The PDK used here is ASAP7 with modified .lib files: the timing, capacitance and power values were changed, while the .lef, .gds and wire RC files are unchanged. All results below are for the modified .lib, and differ from what the original PDK gives.

--- src/rtl/line_arbiter_pkg.sv ---
// Shared LC-3b memory-side types for the line arbiter and its optional ifetch line buffer.
package lc3b_types;

    typedef logic [127:0] lc3b_line;
    typedef logic [11:0]  lc3b_wb_adr;
    typedef logic [15:0]  lc3b_mem_sel;

    typedef enum logic [1:0] {
        IDLE,
        SERVE_I,
        SERVE_D,
        DONE
    } lc3b_arb_state;

    typedef enum logic {
        PORT_I = 1'b0,
        PORT_D = 1'b1
    } lc3b_arb_port;

endpackage

--- src/rtl/line_arbiter_ibuf.sv ---
// One-entry ifetch line buffer: a single tagged copy of the most recently fetched instruction line.
module ifetch_line_buffer
    import lc3b_types::*;
(
    input  logic       clk,
    input  logic       rst_n,
    input  lc3b_wb_adr lookup_addr,
    output logic       hit,
    output lc3b_line   line,
    input  logic       fill_en,
    input  lc3b_wb_adr fill_tag,
    input  lc3b_line   fill_line,
    input  logic       inv_en,
    input  lc3b_wb_adr inv_addr
);

    logic       valid;
    lc3b_wb_adr tag;

    always_ff @(posedge clk or negedge rst_n) begin
        if (!rst_n) begin
            valid <= 1'b0;
        end else if (fill_en) begin
            valid <= 1'b1;
        end else if (inv_en && valid && (inv_addr == tag)) begin
            valid <= 1'b0;
        end
    end

    // NOTE: tag and line are storage guarded by valid, so they are left out of reset.
    always_ff @(posedge clk) begin
        if (fill_en) begin
            tag  <= fill_tag;
            line <= fill_line;
        end
    end

    assign hit = valid && (tag == lookup_addr);

endmodule

--- src/rtl/line_arbiter.sv ---
// Round-robin arbiter sharing one physical memory port between ifetch and data line requests.
// Define LINE_ARBITER_IBUF_EN to add a one-entry ifetch line buffer in front of pmem.
module line_arbiter
    import lc3b_types::*;
(
    input  logic        clk,
    input  logic        rst_n,
    input  logic        ifetch_read,
    input  lc3b_wb_adr  ifetch_address,
    output lc3b_line    ifetch_rdata,
    output logic        ifetch_resp,
    input  logic        mem_read,
    input  logic        mem_write,
    input  lc3b_wb_adr  mem_address,
    input  lc3b_line    mem_wdata,
    input  lc3b_mem_sel mem_sel,
    output lc3b_line    mem_rdata,
    output logic        mem_resp,
    output logic        pmem_read,
    output logic        pmem_write,
    output lc3b_wb_adr  pmem_address,
    output lc3b_line    pmem_wdata,
    output lc3b_mem_sel pmem_sel,
    input  lc3b_line    pmem_rdata,
    input  logic        pmem_resp
);

    lc3b_arb_state state;
    lc3b_arb_port  last_served;
    lc3b_wb_adr    lat_addr;
    lc3b_line      lat_wdata;
    lc3b_mem_sel   lat_sel;

    logic     data_req;
    logic     grant_d;
    logic     grant_i;
    logic     ibuf_hit;
    lc3b_line ibuf_line;

    assign data_req = mem_read | mem_write;
    assign grant_d  = data_req && (!ifetch_read || last_served == PORT_I);
    assign grant_i  = ifetch_read && !grant_d;

`ifdef LINE_ARBITER_IBUF_EN
    logic ibuf_fill;
    logic ibuf_inv;

    assign ibuf_fill = (state == SERVE_I) && pmem_resp;
    assign ibuf_inv  = (state == IDLE) && grant_d && mem_write;

    ifetch_line_buffer u_ibuf (
        .clk        (clk),
        .rst_n      (rst_n),
        .lookup_addr(ifetch_address),
        .hit        (ibuf_hit),
        .line       (ibuf_line),
        .fill_en    (ibuf_fill),
        .fill_tag   (lat_addr),
        .fill_line  (pmem_rdata),
        .inv_en     (ibuf_inv),
        .inv_addr   (mem_address)
    );
`else
    assign ibuf_hit  = 1'b0;
    assign ibuf_line = '0;
`endif

    // pmem_* come only from the latched copy, so requesters may change inputs freely mid-transaction.
    assign pmem_address = lat_addr;
    assign pmem_wdata   = lat_wdata;
    assign pmem_sel     = lat_sel;

    always_ff @(posedge clk or negedge rst_n) begin
        if (!rst_n) begin
            state        <= IDLE;
            last_served  <= PORT_I;
            lat_addr     <= '0;
            lat_wdata    <= '0;
            lat_sel      <= '0;
            pmem_read    <= 1'b0;
            pmem_write   <= 1'b0;
            ifetch_resp  <= 1'b0;
            mem_resp     <= 1'b0;
            ifetch_rdata <= '0;
            mem_rdata    <= '0;
        end else begin
            case (state)
                IDLE: begin
                    if (ifetch_read && ibuf_hit && !data_req) begin
                        state        <= DONE;
                        last_served  <= PORT_I;
                        ifetch_resp  <= 1'b1;
                        ifetch_rdata <= ibuf_line;
                    end else if (grant_d) begin
                        state       <= SERVE_D;
                        last_served <= PORT_D;
                        lat_addr    <= mem_address;
                        lat_wdata   <= mem_wdata;
                        lat_sel     <= mem_sel;
                        // Read and write together resolve to a write.
                        pmem_write  <= mem_write;
                        pmem_read   <= !mem_write;
                    end else if (grant_i) begin
                        state       <= SERVE_I;
                        last_served <= PORT_I;
                        lat_addr    <= ifetch_address;
                        lat_wdata   <= '0;
                        lat_sel     <= '0;
                        pmem_read   <= 1'b1;
                        pmem_write  <= 1'b0;
                    end
                end
                SERVE_I, SERVE_D: begin
                    if (pmem_resp) begin
                        state      <= DONE;
                        pmem_read  <= 1'b0;
                        pmem_write <= 1'b0;
                        if (state == SERVE_I) begin
                            ifetch_resp  <= 1'b1;
                            ifetch_rdata <= pmem_rdata;
                        end else begin
                            mem_resp  <= 1'b1;
                            mem_rdata <= pmem_rdata;
                        end
                    end
                end
                DONE: begin
                    state       <= IDLE;
                    ifetch_resp <= 1'b0;
                    mem_resp    <= 1'b0;
                end
                default: state <= IDLE;
            endcase
        end
    end

endmodule

--- config.mk ---
export PLATFORM = asap7
export DESIGN_NAME = line_arbiter
export DESIGN_NICKNAME = d
export VERILOG_FILES = /design/src/rtl/line_arbiter_pkg.sv /design/src/rtl/line_arbiter_ibuf.sv /design/src/rtl/line_arbiter.sv
export SDC_FILE = /design/constraint.sdc
export NUM_CORES = 1
export LEC_CHECK = 0
export BUFFER_PORTS_ARGS = -buffer_cell BUFx3_ASAP7_75t_R
export CAP_MARGIN = 20
export CELL_PAD_IN_SITES_DETAIL_PLACEMENT = 0
export CELL_PAD_IN_SITES_GLOBAL_PLACEMENT = 1
export CORE_ASPECT_RATIO = 1.25
export CORE_UTILIZATION = 37
export CORNER = TC
export CTS_CLUSTER_DIAMETER = 30
export DETAILED_ROUTE_END_ITERATION = 10
export HOLD_SLACK_MARGIN = 2.0
export PLACE_DENSITY_LB_ADDON = 0.1
export SYNTH_ARGS = -nofsm -noshare
export SYNTH_HDL_FRONTEND = slang
export SYNTH_SLANG_ARGS = --single-unit
export TC_NLDM_LIB_FILES = /design/modified/asap7sc7p5t_AO_RVT_TT_nldm_211120.lib /design/modified/asap7sc7p5t_INVBUF_RVT_TT_nldm_220122.lib /design/modified/asap7sc7p5t_OA_RVT_TT_nldm_211120.lib /design/modified/asap7sc7p5t_SIMPLE_RVT_TT_nldm_211120.lib /design/modified/asap7sc7p5t_SEQ_RVT_TT_nldm_220123.lib
export TNS_END_PERCENT = 50
--- constraint.sdc ---
# times in ps, capacitances in fF
create_clock -name clk -period 230 [get_ports clk]
set_clock_uncertainty 10 [all_clocks]
set_input_delay 46 -clock clk [delete_from_list [all_inputs] [get_ports clk]]
set_output_delay 46 -clock clk [all_outputs]
set_load 0.5 [all_outputs]
--- asap7_excerpts/config.mk ---
# Excerpt of asap7/config.mk
# A value set with ?= is a default, which the design's own settings replace.
export DONT_USE_CELLS          = *x1p*_ASAP7* *xp*_ASAP7*
export DONT_USE_CELLS          += SDF* ICG*
export PLACE_DENSITY ?= 0.60
export MIN_ROUTING_LAYER       ?= M2
export MIN_CLK_ROUTING_LAYER   ?= M4
export MAX_ROUTING_LAYER       ?= M7
--- asap7_excerpts/tech.lef ---
# Excerpt of asap7/lef/asap7_tech_1x_201209.lef
LAYER M1
  TYPE ROUTING ;
  DIRECTION VERTICAL ;
  PITCH 0.036 ;
  WIDTH 0.018 ;
END M1
LAYER M2
  TYPE ROUTING ;
  DIRECTION HORIZONTAL ;
  WIDTH 0.018 ;
  PITCH 0.045 0.036 ;
END M2
LAYER M3
  TYPE ROUTING ;
  DIRECTION VERTICAL ;
  PITCH 0.036 ;
  WIDTH 0.018 ;
END M3
LAYER M4
  TYPE ROUTING ;
  DIRECTION HORIZONTAL ;
  PITCH 0.048 ;
  WIDTH 0.024 ;
END M4
LAYER M5
  TYPE ROUTING ;
  DIRECTION VERTICAL ;
  PITCH 0.048 ;
  WIDTH 0.024 ;
END M5
LAYER M6
  TYPE ROUTING ;
  DIRECTION HORIZONTAL ;
  PITCH 0.064 ;
  WIDTH 0.032 ;
END M6
LAYER M7
  TYPE ROUTING ;
  DIRECTION VERTICAL ;
  PITCH 0.064 ;
  WIDTH 0.032 ;
  TYPE ROUTING ;
  DIRECTION VERTICAL ;
END M7
# Excerpt of asap7/lef/asap7sc7p5t_28_R_1x_220121a.lef
SITE asap7sc7p5t
  CLASS CORE ;
  SIZE 0.054 BY 0.270 ;
END asap7sc7p5t
--- asap7_excerpts/setRC.tcl ---
# Excerpt of asap7/setRC.tcl
# Resistance in kohm and capacitance in fF, per um of wire. Final timing uses extracted values instead.
set_layer_rc -layer M2 -resistance 4.62311E-02 -capacitance 1.84542E-01
set_layer_rc -layer M3 -resistance 3.63251E-02 -capacitance 1.53955E-01
set_layer_rc -layer M4 -resistance 2.03083E-02 -capacitance 1.89434E-01
set_layer_rc -layer M5 -resistance 1.93005E-02 -capacitance 1.71593E-01
set_layer_rc -layer M6 -resistance 1.18619E-02 -capacitance 1.76146E-01
set_layer_rc -layer M7 -resistance 1.25311E-02 -capacitance 1.47030E-01
set_wire_rc -signal -resistance 3.23151E-02 -capacitance 1.73323E-01
set_wire_rc -clock -resistance 5.13971E-02 -capacitance 1.44549E-01
--- asap7_excerpts/modified/cells.lib ---
/* Modified .lib (not the original ASAP7 values) */
/* An excerpt, not the whole library; the values are the modified ones that the flow read. Cells:
   for some kinds of gate, the type with the most total area after synthesis of the first run. Some
   cells of the worst setup path after synthesis of the first run are included. Delay tables are
   given for some arcs of that path, cut to the rows and columns near its slews and loads. Further
   tables are examples, with their first few index points only. Units and nominal conditions, the
   same in each file, are given once. Everything else is left out. */
/* /design/modified/asap7sc7p5t_AO_RVT_TT_nldm_211120.lib (modified) */
library (asap7sc7p5t_AO_RVT_TT_nldm_211120) {
  delay_model : table_lookup;
  capacitive_load_unit (1,ff);
  leakage_power_unit : "1pW";
  time_unit : "1ps";
  voltage_unit : "1V";
  input_threshold_pct_fall : 50;
  input_threshold_pct_rise : 50;
  nom_voltage : 0.7;
  output_threshold_pct_fall : 50;
  output_threshold_pct_rise : 50;
  slew_lower_threshold_pct_fall : 10;
  slew_lower_threshold_pct_rise : 10;
  slew_upper_threshold_pct_fall : 90;
  slew_upper_threshold_pct_rise : 90;
  lu_table_template (delay_template_7x7_x1) {
    variable_1 : input_net_transition;
    variable_2 : total_output_net_capacitance;
  }
  power_lut_template (power_template_7x7_x1) {
    variable_1 : input_transition_time;
    variable_2 : total_output_net_capacitance;
  }
  cell (AO21x2_ASAP7_75t_R) {
    area : 0.10206;
    pin (Y) {
      direction : output;
      function : "(A1 * A2) + (B)";
      timing () {
        related_pin : "A2";
        timing_sense : positive_unate;
        timing_type : combinational;
        cell_rise (delay_template_7x7_x1) {
          index_1 ("10, 20");
          index_2 ("1.44, 2.88");
          values ( \
            "18.7935, 21.9407", \
            "21.3923, 24.5869" \
          );
        }
      }
    }
    pin (A1) {
      direction : input;
      capacitance : 0.578593;
    }
    pin (A2) {
      direction : input;
      capacitance : 0.594672;
    }
    pin (B) {
      direction : input;
      capacitance : 0.595344;
    }
  }
  cell (AO22x2_ASAP7_75t_R) {
    area : 0.1458;
    leakage_power () {
      value : 235.537;
    }
    pin (Y) {
      direction : output;
      function : "(A1 * A2) + (B1 * B2)";
      internal_power () {
        related_pin : "B2";
        when : "(!A1 * !A2 * B1)";
        rise_power (power_template_7x7_x1) {
          index_1 ("5, 10, 20");
          index_2 ("1.44, 2.88");
          values ( \
            "0.12995, 0.1363", \
            "0.126919, 0.132839", \
            "0.119902, 0.125687" \
          );
        }
      }
    }
    pin (A1) {
      direction : input;
      capacitance : 0.530602;
    }
    pin (A2) {
      direction : input;
      capacitance : 0.581025;
    }
    pin (B1) {
      direction : input;
      capacitance : 0.567953;
    }
    pin (B2) {
      direction : input;
      capacitance : 0.608287;
    }
  }
}
/* /design/modified/asap7sc7p5t_INVBUF_RVT_TT_nldm_220122.lib (modified) */
library (asap7sc7p5t_INVBUF_RVT_TT_nldm_211120) {
  lu_table_template (delay_template_7x7_x1) {
    variable_1 : input_net_transition;
    variable_2 : total_output_net_capacitance;
  }
  power_lut_template (power_template_7x7_x1) {
    variable_1 : input_transition_time;
    variable_2 : total_output_net_capacitance;
  }
  cell (BUFx3_ASAP7_75t_R) {
    area : 0.08748;
    leakage_power () {
      value : 284.444;
    }
    pin (Y) {
      direction : output;
      function : "A";
      timing () {
        related_pin : "A";
        timing_sense : positive_unate;
        timing_type : combinational;
        cell_rise (delay_template_7x7_x1) {
          index_1 ("10, 20, 40");
          index_2 ("5.76, 11.52");
          values ( \
            "20.8752, 27.8138", \
            "23.7257, 30.5899", \
            "28.45, 35.4006" \
          );
        }
      }
    }
    pin (A) {
      direction : input;
      capacitance : 0.686253;
    }
  }
  cell (INVx1_ASAP7_75t_R) {
    area : 0.04374;
    leakage_power () {
      value : 54.7399;
    }
    pin (Y) {
      direction : output;
      function : "!A";
      internal_power () {
        related_pin : "A";
        rise_power (power_template_7x7_x1) {
          index_1 ("5, 10");
          index_2 ("0.72, 1.44, 2.88");
          values ( \
            "0.0753771, 0.0773493, 0.0786817", \
            "0.0720669, 0.0739276, 0.0744973" \
          );
        }
      }
    }
    pin (A) {
      direction : input;
      capacitance : 0.737714;
    }
  }
  cell (INVx2_ASAP7_75t_R) {
    area : 0.05832;
    pin (Y) {
      direction : output;
      function : "!A";
      timing () {
        related_pin : "A";
        timing_sense : negative_unate;
        timing_type : combinational;
        cell_rise (delay_template_7x7_x1) {
          index_1 ("20, 40, 80, 160");
          index_2 ("1.44, 2.88");
          values ( \
            "12.3992, 16.5975", \
            "16.6532, 22.4935", \
            "22.4279, 30.5117", \
            "30.2699, 41.4236" \
          );
        }
      }
    }
    pin (A) {
      direction : input;
      capacitance : 1.41944;
    }
  }
}
/* /design/modified/asap7sc7p5t_OA_RVT_TT_nldm_211120.lib (modified) */
library (asap7sc7p5t_OA_RVT_TT_nldm_211120) {
  lu_table_template (delay_template_7x7_x1) {
    variable_1 : input_net_transition;
    variable_2 : total_output_net_capacitance;
  }
  cell (OA211x2_ASAP7_75t_R) {
    area : 0.11664;
    leakage_power () {
      value : 307.385;
    }
    pin (Y) {
      direction : output;
      function : "(A1 * B * C) + (A2 * B * C)";
      timing () {
        related_pin : "A1";
        timing_sense : positive_unate;
        timing_type : combinational;
        cell_rise (delay_template_7x7_x1) {
          index_1 ("5, 10, 20");
          index_2 ("1.44, 2.88, 5.76");
          values ( \
            "23.9653, 27.7792, 34.147", \
            "25.2488, 29.0676, 35.4278", \
            "28.0684, 31.8733, 38.2148" \
          );
        }
      }
    }
    pin (A1) {
      direction : input;
      capacitance : 0.517378;
    }
    pin (A2) {
      direction : input;
      capacitance : 0.547922;
    }
    pin (B) {
      direction : input;
      capacitance : 0.417441;
    }
    pin (C) {
      direction : input;
      capacitance : 0.428721;
    }
  }
}
/* /design/modified/asap7sc7p5t_SIMPLE_RVT_TT_nldm_211120.lib (modified) */
library (asap7sc7p5t_SIMPLE_RVT_TT_nldm_211120) {
  lu_table_template (delay_template_7x7_x1) {
    variable_1 : input_net_transition;
    variable_2 : total_output_net_capacitance;
  }
  cell (AND2x2_ASAP7_75t_R) {
    area : 0.08748;
    leakage_power () {
      value : 146.79;
    }
    pin (Y) {
      direction : output;
      function : "(A * B)";
    }
    pin (A) {
      direction : input;
      capacitance : 0.66699;
    }
    pin (B) {
      direction : input;
      capacitance : 0.726324;
    }
  }
  cell (AND3x1_ASAP7_75t_R) {
    area : 0.08748;
    pin (Y) {
      direction : output;
      function : "(A * B * C)";
      timing () {
        related_pin : "B";
        timing_sense : positive_unate;
        timing_type : combinational;
        cell_rise (delay_template_7x7_x1) {
          index_1 ("20, 40");
          index_2 ("0.72, 1.44");
          values ( \
            "19.7714, 22.5597", \
            "22.6919, 25.5757" \
          );
        }
      }
    }
    pin (A) {
      direction : input;
      capacitance : 0.813862;
    }
    pin (B) {
      direction : input;
      capacitance : 0.763161;
    }
    pin (C) {
      direction : input;
      capacitance : 0.76216;
    }
  }
  cell (NAND2x1_ASAP7_75t_R) {
    area : 0.08748;
    leakage_power () {
      value : 156.013;
    }
    pin (Y) {
      direction : output;
      function : "(!A) + (!B)";
      timing () {
        related_pin : "A";
        timing_sense : negative_unate;
        timing_type : combinational;
        cell_rise (delay_template_7x7_x1) {
          index_1 ("5, 10");
          index_2 ("0.72, 1.44");
          values ( \
            "13.0751, 16.81", \
            "15.2365, 19.094" \
          );
        }
      }
    }
    pin (A) {
      direction : input;
      capacitance : 1.0991;
    }
    pin (B) {
      direction : input;
      capacitance : 1.09927;
    }
  }
  cell (NOR2x1_ASAP7_75t_R) {
    area : 0.08748;
    leakage_power () {
      value : 108.323;
    }
    pin (Y) {
      direction : output;
      function : "(!A * !B)";
      timing () {
        related_pin : "A";
        timing_sense : negative_unate;
        timing_type : combinational;
        cell_rise (delay_template_7x7_x1) {
          index_1 ("5, 10, 20");
          index_2 ("0.72, 1.44");
          values ( \
            "9.59102, 12.4904", \
            "11.1448, 14.0671", \
            "13.6119, 16.8636" \
          );
        }
      }
    }
    pin (A) {
      direction : input;
      capacitance : 1.14155;
    }
    pin (B) {
      direction : input;
      capacitance : 1.15959;
    }
  }
  cell (OR3x1_ASAP7_75t_R) {
    area : 0.08748;
    leakage_power () {
      value : 121.507;
    }
    pin (Y) {
      direction : output;
      function : "(A) + (B) + (C)";
      timing () {
        related_pin : "A";
        timing_sense : positive_unate;
        timing_type : combinational;
        cell_rise (delay_template_7x7_x1) {
          index_1 ("5, 10");
          index_2 ("0.72, 1.44, 2.88");
          values ( \
            "10.3777, 12.7647, 17.3009", \
            "11.6847, 14.0672, 18.6106" \
          );
        }
      }
    }
    pin (A) {
      direction : input;
      capacitance : 0.68615;
    }
    pin (B) {
      direction : input;
      capacitance : 0.641552;
    }
    pin (C) {
      direction : input;
      capacitance : 0.641884;
    }
  }
  cell (TIEHIx1_ASAP7_75t_R) {
    area : 0.04374;
    leakage_power () {
      value : 1.02589;
    }
    pin (H) {
      direction : output;
      function : "1";
    }
  }
}
/* /design/modified/asap7sc7p5t_SEQ_RVT_TT_nldm_220123.lib (modified) */
library (asap7sc7p5t_SEQ_RVT_TT_nldm_220123) {
  lu_table_template (delay_template_7x7) {
    variable_1 : input_net_transition;
    variable_2 : total_output_net_capacitance;
  }
  power_lut_template (passive_power_template_7x1) {
    variable_1 : input_transition_time;
  }
  cell (DFFASRHQNx1_ASAP7_75t_R) {
    area : 0.37908;
    leakage_power () {
      value : 268.356;
    }
    pin (QN) {
      direction : output;
      function : "IQN";
      timing () {
        related_pin : "CLK";
        timing_sense : non_unate;
        timing_type : rising_edge;
        cell_fall (delay_template_7x7) {
          index_1 ("5, 10");
          index_2 ("2.88, 5.76");
          values ( \
            "67.8883, 81.4518", \
            "69.6349, 83.1982" \
          );
        }
      }
    }
    pin (CLK) {
      direction : input;
      capacitance : 0.541592;
      internal_power () {
        when : "(!D * !RESETN * !SETN * !QN)";
        rise_power (passive_power_template_7x1) {
          index_1 ("5, 10, 20");
          values ( \
            "0.210941, 0.208645, 0.20479" \
          );
        }
      }
    }
    pin (D) {
      direction : input;
      capacitance : 0.657164;
    }
    pin (RESETN) {
      direction : input;
      capacitance : 0.865554;
    }
    pin (SETN) {
      direction : input;
      capacitance : 1.26296;
    }
    ff (IQN,IQNN) {
      clear : "!SETN";
      clocked_on : "CLK";
      next_state : "!D";
      preset : "!RESETN";
    }
  }
}
The following results are with the modified .lib, not the original.
# --- Cells and area after synthesis of the first run, for the excerpt's cell types ---
synth_cells_by_type:
  columns: ["cell", "n", "area_um2"]
  rows:
  - ["DFFASRHQNx1", 419, 158.835]
  - ["AO22x2", 130, 18.954]
  - ["INVx1", 419, 18.327]
  - ["AND2x2", 130, 11.372]
  - ["NOR2x1", 129, 11.285]
  - ["AO21x2", 90, 9.185]
  - ["BUFx3", 36, 3.149]
  - ["OA211x2", 13, 1.516]
  - ["NAND2x1", 13, 1.137]
  - ["AND3x1", 3, 0.262]
  - ["OR3x1", 3, 0.262]
  - ["INVx2", 2, 0.117]
  - ["TIEHIx1", 1, 0.044]
  - ["types not in the excerpt (11)", 275, 27.338]
  - ["all cells", 1663, 261.784]

# --- Worst setup path after synthesis of the first run, arc by arc ---
# Ideal clock, no wire load.
synth_launch:
  kind: "register to register"
  launch_clock_arrival_ps: 0.0
synth_arcs:
  columns: ["cell", "pins", "edge_in_out", "in_slew_ps", "fanout", "load_fF", "cell_delay_ps", "t_out_ps"]
  rows:
  - ["DFFASRHQNx1", "CLK to QN", "rise to fall", 0.0, 6, 4.86, 75.5, 75.5]
  - ["INVx2", "A to Y", "fall to rise", 51.2, 4, 2.56, 23.3, 98.8]
  - ["AND3x1", "B to Y", "rise to rise", 26.7, 1, 1.31, 23.1, 121.8]
  - ["BUFx6f", "A to Y", "rise to rise", 14.2, 7, 7.19, 18.7, 140.6]
  - ["BUFx3", "A to Y", "rise to rise", 13.1, 10, 6.86, 23.1, 163.6]
  - ["BUFx3", "A to Y", "rise to rise", 21.3, 10, 5.95, 24.3, 187.9]
  - ["AO21x2", "A2 to Y", "rise to rise", 19.1, 1, 0.66, 19.4, 207.3]
synth_path_end:
  arrival_time_ps: 207.3
  required_time_ps: 201.2
  path_slack_ps: -6.1

The following results are with the modified .lib, not the original.
==> metrics, run 1 <==
Hold Vio Cnt, Final=0; Clock transition at path regs=about 17 ps; FP Rows=around 110; die area=819 µm²; GRT Util Overall=0.129; pwr dens=25500 nW/µm²; RR Startpoint=state[1]$_DFFE_PN0P_; leakage=488 nW; most common cell after layout, fill and taps aside=BUFx3; fin crit period=254 ps; pin count of the biggest net entering global routing=47; Avg WL per Cell=2.31 µm; fin nets=4219; register area=159 µm²; CTS sink cnt=419; Layout Area Growth over Synthesis=75.0%; Die X=~26 µm; Highest Signal Layer=M7; FF-to-FF setup slack=-24 ps; Antenna diodes=0; worst r2r path cells=7; H-tree lvl count=1; clock root cell=BUFx8; outcome=finished, violations left; Critical Path Start Type=flip-flop; Seq/Total Area, Yosys=0.607; CP Capture Type=flip-flop; starting density of the core=0.374; ratio of final minimum period to clock period=1.11; Crit Path Class=reg -> reg; Fmax=a little under 4000 MHz; failing checks=negative setup slack; Multi-input gate area=77.2 µm²; Core Area=699 µm²; M4 wire length=about 1400 µm; Critical Path Source=state[1]$_DFFE_PN0P_; gr ovfl total=0; Post-Syn Instances=1663; FILL cells=3523; drt pass-1 iters=4; crit path DAT=317 ps; port bufs=717; CTS tree=built; Setup WS post-layout=-24.3 ps; DRT iter0 DRCs=~410; Worst-Skew Late Latency=85 ps; detailed placement HPWL=6150 µm; Post-Layout Cell Count=a little over 4000; TritonCTS buffer count=23; Die Y-Extent=around 32 µm; Max Root-Sink Buffers=3; max_slew headroom=0.410; Slew Limit Fails=0; DRC viols=0; delay of the slowest critical-path stage=64 ps; worst-path cell chain=BUFx3 > AND2x4 > OA211x2 > BUFx6f > BUFx3 > BUFx12f > AO22x2; CP Capture Point=pmem_wdata[24]$_DFFE_PN0P_; DR vias=25600; RSZ-0062 raised after global routing=true; yosys warns=1; wl on M2=about 3100 µm; pre-CTS WS=-16.0 ps; Netlist Area Pre-Place=approximately 260 µm²; syn avg cell area=about 0.16 µm²; layout cell share with drive strength beyond 1=0.601; Ports=718; final setup fails=slightly above 800; setup TNS=-6437 ps; R2R Path End=pmem_wdata[24]$_DFFE_PN0P_; CP delay by family, top=buffers and inverters; most frequent CP cell=BUFx3; vias in the first global route=between 20000 and 25000; transition time of the tightest slew-check pin=around 190 ps; GP Congestion=0.599; synth unique cells=24; VDD IR-drop max=~8.4 mV; via/cell ratio=6.18; Hold Crit Class=in -> reg; M3 wire len=around 4700 µm; max-cap viol count=0; drt total wl=9590 µm; Crit-path slowest cell=DFFASRHQNx1; crit-path max FO=9; most frequent cells in the layout=BUFx3 (920), BUFx2 (853), DFFASRHQNx1 (419), TIEHIx1 (419), INVx1 (416); Synth Register Bits=419; Worst path depth=7; Critical Path RT=between 200 and 300 ps; first-pass GRT wire length=13200 µm; worst path bufs/invs=4; Inst Count DP=2996; post-route ant nets=0
-- cells in the mapped netlist --
cell / instances / share of area
AO21x1: 182 / 0.061
INVx2: 2 / 0.00045
AO21x2: 90 / 0.035
OA21x2: 14 / 0.0055
AND3x1: 3 / 0.0010
TIEHIx1: 1 / 0.00017
OAI21x1: 2 / 0.00089
AO33x2: 1 / 0.00056
BUFx3: 36 / 0.012
AO22x1: 14 / 0.0070
BUFx4f: 6 / 0.0027
AND2x2: 130 / 0.043
NAND2x1: 13 / 0.0043
OA211x2: 13 / 0.0058
BUFx2: 31 / 0.0086
BUFx6f: 11 / 0.0061
AOI21x1: 2 / 0.00089
NOR2x1: 129 / 0.043
DFFASRHQNx1: 419 / 0.61
OR3x1: 3 / 0.0010
OR2x2: 1 / 0.00033
AO22x2: 130 / 0.072
BUFx12f: 11 / 0.011
INVx1: 419 / 0.070
-- tightest hold or removal path, stage by stage --
cell and delay, ps:
BUFx2 14, BUFx3 15, AO21x1 17, OA21x2 21
-- registers in the layout, summed over array words and instances (netlist names), 2 cells and up --
register,flops
ifetch_rdata,128
mem_rdata,128
pmem_address,12
pmem_sel,16
pmem_wdata,128
state,2
-- final cells by class --
cell class / instances / area share
Multi-Input combinational cell: 729 / 0.169
Inverter: 421 / 0.0404
Sequential cell: 419 / 0.347
Tie cell: 419 / 0.0400
Clock buffer: 27 / 0.0159
Tap cell: 218 / 0.0139
Timing Repair Buffer: 1904 / 0.373
Clock inverter: 10 / 0.00172
-- power by group --
part / total, mW / internal (mW) / switching (mW)
combinational: 6.93 / 4.04 / 2.89
sequential: 3.21 / 2.74 / 0.467
clock: 1.57 / 0.722 / 0.845
-- how the worst min path moves through the flow --
stage / cells past startpoint / to / slack (ps) / from
2_1_floorplan: 0 / ifetch_rdata[0]$_DFFE_PN0P_ / 15 / rst_n
3_3_place_gp: 1 / pmem_wdata[107]$_DFFE_PN0P_ / 37 / rst_n
3_5_place_dp: 1 / pmem_wdata[107]$_DFFE_PN0P_ / 36 / rst_n
4_1_cts: 3 / pmem_address[3]$_DFFE_PN0P_ / -17 / ifetch_address[3]
5_1_grt: 4 / pmem_address[9]$_DFFE_PN0P_ / 2 / ifetch_address[9]
6_report: 4 / pmem_address[9]$_DFFE_PN0P_ / 7 / ifetch_address[9]
-- kinds of logic (layout without fill, tap and decap cells) --
logic type | after synthesis | count (layout) | share of synthesized area
AND/OR/NAND/NOR | 279 | 280 | 0.0932
AO/OA/AOI/OAI | 448 | 449 | 0.189
other | 1 | 419 | 0.000167
flip-flops | 419 | 419 | 0.607
buffers and inverters | 516 | 2362 | 0.111
-- stage by stage --
stage / hold WS, ps / power [mW] / instance area, µm² / util
after floorplan: 14.6 / 5.90 / 281 / -
after global placement: 36.6 / 8.10 / 349 / 0.499
after detailed placement: 36.2 / 8.13 / 349 / 0.499
after CTS: -16.8 / 10.9 / 426 / 0.610
after global routing: 2.42 / 12.1 / 458 / 0.655
final: 7.31 / 11.7 / 458 / 0.655
-- routing by layer --
layer | up-vias | GRT usage
M5 | 6 | 0.0300
M4 | 410 | 0.0654
M3 | 2073 | 0.263
M2 | 14000 | 0.273
M6 | 2 | 0
M7 | - | 0
M1 | 9190 | -
-- timing repair --
item                                   CTS  global route
gates cloned                            38            21
hold buffers                           639           211
pin swaps                               13            17
resized for setup                      152           113
setup endpoints to repair              797           798
setup buffers                          119            92
endpoints found under the hold margin  561           199
(Power assumes the default switching activity.)
==> run 2: changes to the inputs <==
--- a/config.mk
+++ b/config.mk
@@ -9,7 +9,7 @@
 export CAP_MARGIN = 20
 export CELL_PAD_IN_SITES_DETAIL_PLACEMENT = 0
 export CELL_PAD_IN_SITES_GLOBAL_PLACEMENT = 1
-export CORE_ASPECT_RATIO = 1.25
+export CORE_ASPECT_RATIO = 1.2
 export CORE_UTILIZATION = 37
 export CORNER = TC
 export CTS_CLUSTER_DIAMETER = 30
The following results are with the modified .lib, not the original.
==> run 2 against run 1 <==
  * The flow still finishes with violations (negative setup slack)
  * Non-clock buffer count decreased by 3
  * Wire length shrank 3.6%
  * Flip-flop and latch count unchanged
  * Sequential share of layout area grew 0.52 points
  * Critical path depth unchanged
  * Die area barely moved
  * Clock power is essentially flat
  * Combinational power fell by 5.1%
  * Via count is 1.0% lower
  * Sequential power barely moved
  * Largest cell class unchanged
==> metrics, run 2 (synthesis results as in run 1) <==
Crit Path Class=reg -> reg; detailed placement HPWL=between 6000 and 7000 µm; Worst-Skew Late Latency=between 80 and 90 ps; pin count of the biggest net entering global routing=60; GP Congestion=around 0.59; fin nets=4214; GRT Util Overall=0.121; pre-CTS WS=-6.13 ps; worst-path cell chain=BUFx3 > AND2x4 > OA211x2 > BUFx6f > BUFx6f > BUFx16f > AO22x1; VDD IR-drop max=approximately 8.5 mV; Crit-path slowest cell=DFFASRHQNx1; Slew Limit Fails=0; wl on M2=between 3000 and 4000 µm; drt total wl=9250 µm; most frequent cells in the layout=BUFx3 (943), BUFx2 (857), DFFASRHQNx1 (419), TIEHIx1 (419), INVx1 (417); worst hold margin=6.23 ps; FP Rows=107; RSZ-0062 raised after global routing=true; layout cell share with drive strength beyond 1=0.596; dpl cell area=349 µm²; max-cap viol count=0; delay of the slowest critical-path stage=between 60 and 70 ps; vias in the first global route=roughly 22000; clock root cell=BUFx8; M3 wire len=roughly 4400 µm; CTS sink cnt=419; Setup WS post-layout=-25.5 ps; final setup fails=just over 800; via/cell ratio=6.13; crit path DAT=roughly 320 ps; Critical Path RT=294 ps; pwr dens=25200 nW/µm²; starting density of the core=0.374; Die X=around 26 µm; most common cell after layout, fill and taps aside=BUFx3; fin area=451 µm²; DR vias=25400; ratio of final minimum period to clock period=1.11; M4 wire length=1390 µm; Avg WL per Cell=between 2 and 2.5 µm; gr ovfl total=0; Core Area=700 µm²; CTS tree=built; post-route ant nets=0; crit-path max FO=6; Hold Crit Class=in -> reg; transition time of the tightest slew-check pin=122 ps; drt pass-1 iters=4; Clock transition at path regs=23 ps; port bufs=roughly 720; outcome=finished, violations left; most frequent CP cell=BUFx6f; Antenna diodes=0; CP Capture Type=flip-flop; Design Power=11.4 mW; Fmax=~4000 MHz; first-pass GRT wire length=12600 µm; max_slew headroom=0.617; failing checks=negative setup slack; die area=818 µm²; fin crit period=255 ps; Ports=roughly 700; H-tree lvl count=1; leakage=470 nW; Max Root-Sink Buffers=3; Hold Vio Cnt, Final=0; Die Y-Extent=31.1 µm; TritonCTS buffer count=23; Layout Area Growth over Synthesis=72.4%; DRC viols=0; Critical Path Start Type=flip-flop; DRT iter0 DRCs=just under 500
[run 2: critical path: cells and delay by family (launching register included)]
| kind | cells | cell delay (ps) |
|---|---|---|
| buffers and inverters | 4 | 80 |
| AND/OR/NAND/NOR | 1 | 15 |
| AO/OA/AOI/OAI | 2 | 71 |
| flip-flops | 1 | 63 |
[run 2: layout make-up]
class / count / area [µm²]
fillers: 3564 / 249
repair buffers: 1901 / 166
flip-flops and latches: 419 / 159
multi-input cells: 727 / 74.8
inverters: 421 / 18.5
tie cells: 419 / 18.3
clock buffers: 30 / 7.63
well taps: 214 / 6.24
clock inverters: 10 / 0.729
[run 2: layer usage]
| layer | up-vias | global-route usage | share of wire |
|---|---|---|---|
| M1 | 9178 | - | - |
| M2 | 13700 | 0.272 | 0.33 |
| M3 | 2086 | 0.230 | 0.47 |
| M4 | 402 | 0.0607 | 0.15 |
| M5 | 2 | 0.0347 | 0.044 |
| M6 | 0 | 0 | 0 |
| M7 | - | 0 | 0 |
[run 2: final timing paths]
| check | from | end | slack (ps) | depth (start not counted) |
|---|---|---|---|---|
| worst max register to register | state[0]$_DFFE_PN0P_ | pmem_wdata[127]$_DFFE_PN0P_ | -25 | 7 |
| worst min-delay path | mem_sel[13] | pmem_sel[13]$_DFFE_PN0P_ | 6 | 5 |
| worst max-delay path | state[0]$_DFFE_PN0P_ | pmem_wdata[127]$_DFFE_PN0P_ | -25 | 7 |
| max in group asynchronous | rst_n | pmem_sel[1]$_DFFE_PN0P_ | 109 | 5 |
| worst min register to register | pmem_read$_DFFE_PN0P_ | pmem_read$_DFFE_PN0P_ | 58 | 2 |
| min in group asynchronous | rst_n | mem_rdata[1]$_DFFE_PN0P_ | 10 | 4 |
[run 2: report_power, final]
group	internal [mW]	switching [mW]
Sequential	2.74	0.459
Clock	0.746	0.847
Combinational	3.83	2.75
[run 2: timing repair]
item                                    in CTS  in global routing
endpoints found under the hold margin      700                203
endpoints found under the setup margin     724                798
resized for setup                           36                 95
setup buffers                              142                 83
hold buffers                               636                214
gates cloned                                 5                 31
pin swaps                                    4                 14
[run 2: metrics by stage]
step	setup TNS [ps]	std cells	util
after floorplan	-490	2081	-
after global placement	-200	2991	0.498
after detailed placement	-346	2991	0.498
after CTS	-6276	3814	0.597
after global routing	-13404	4141	0.644
final	-7268	4141	0.644
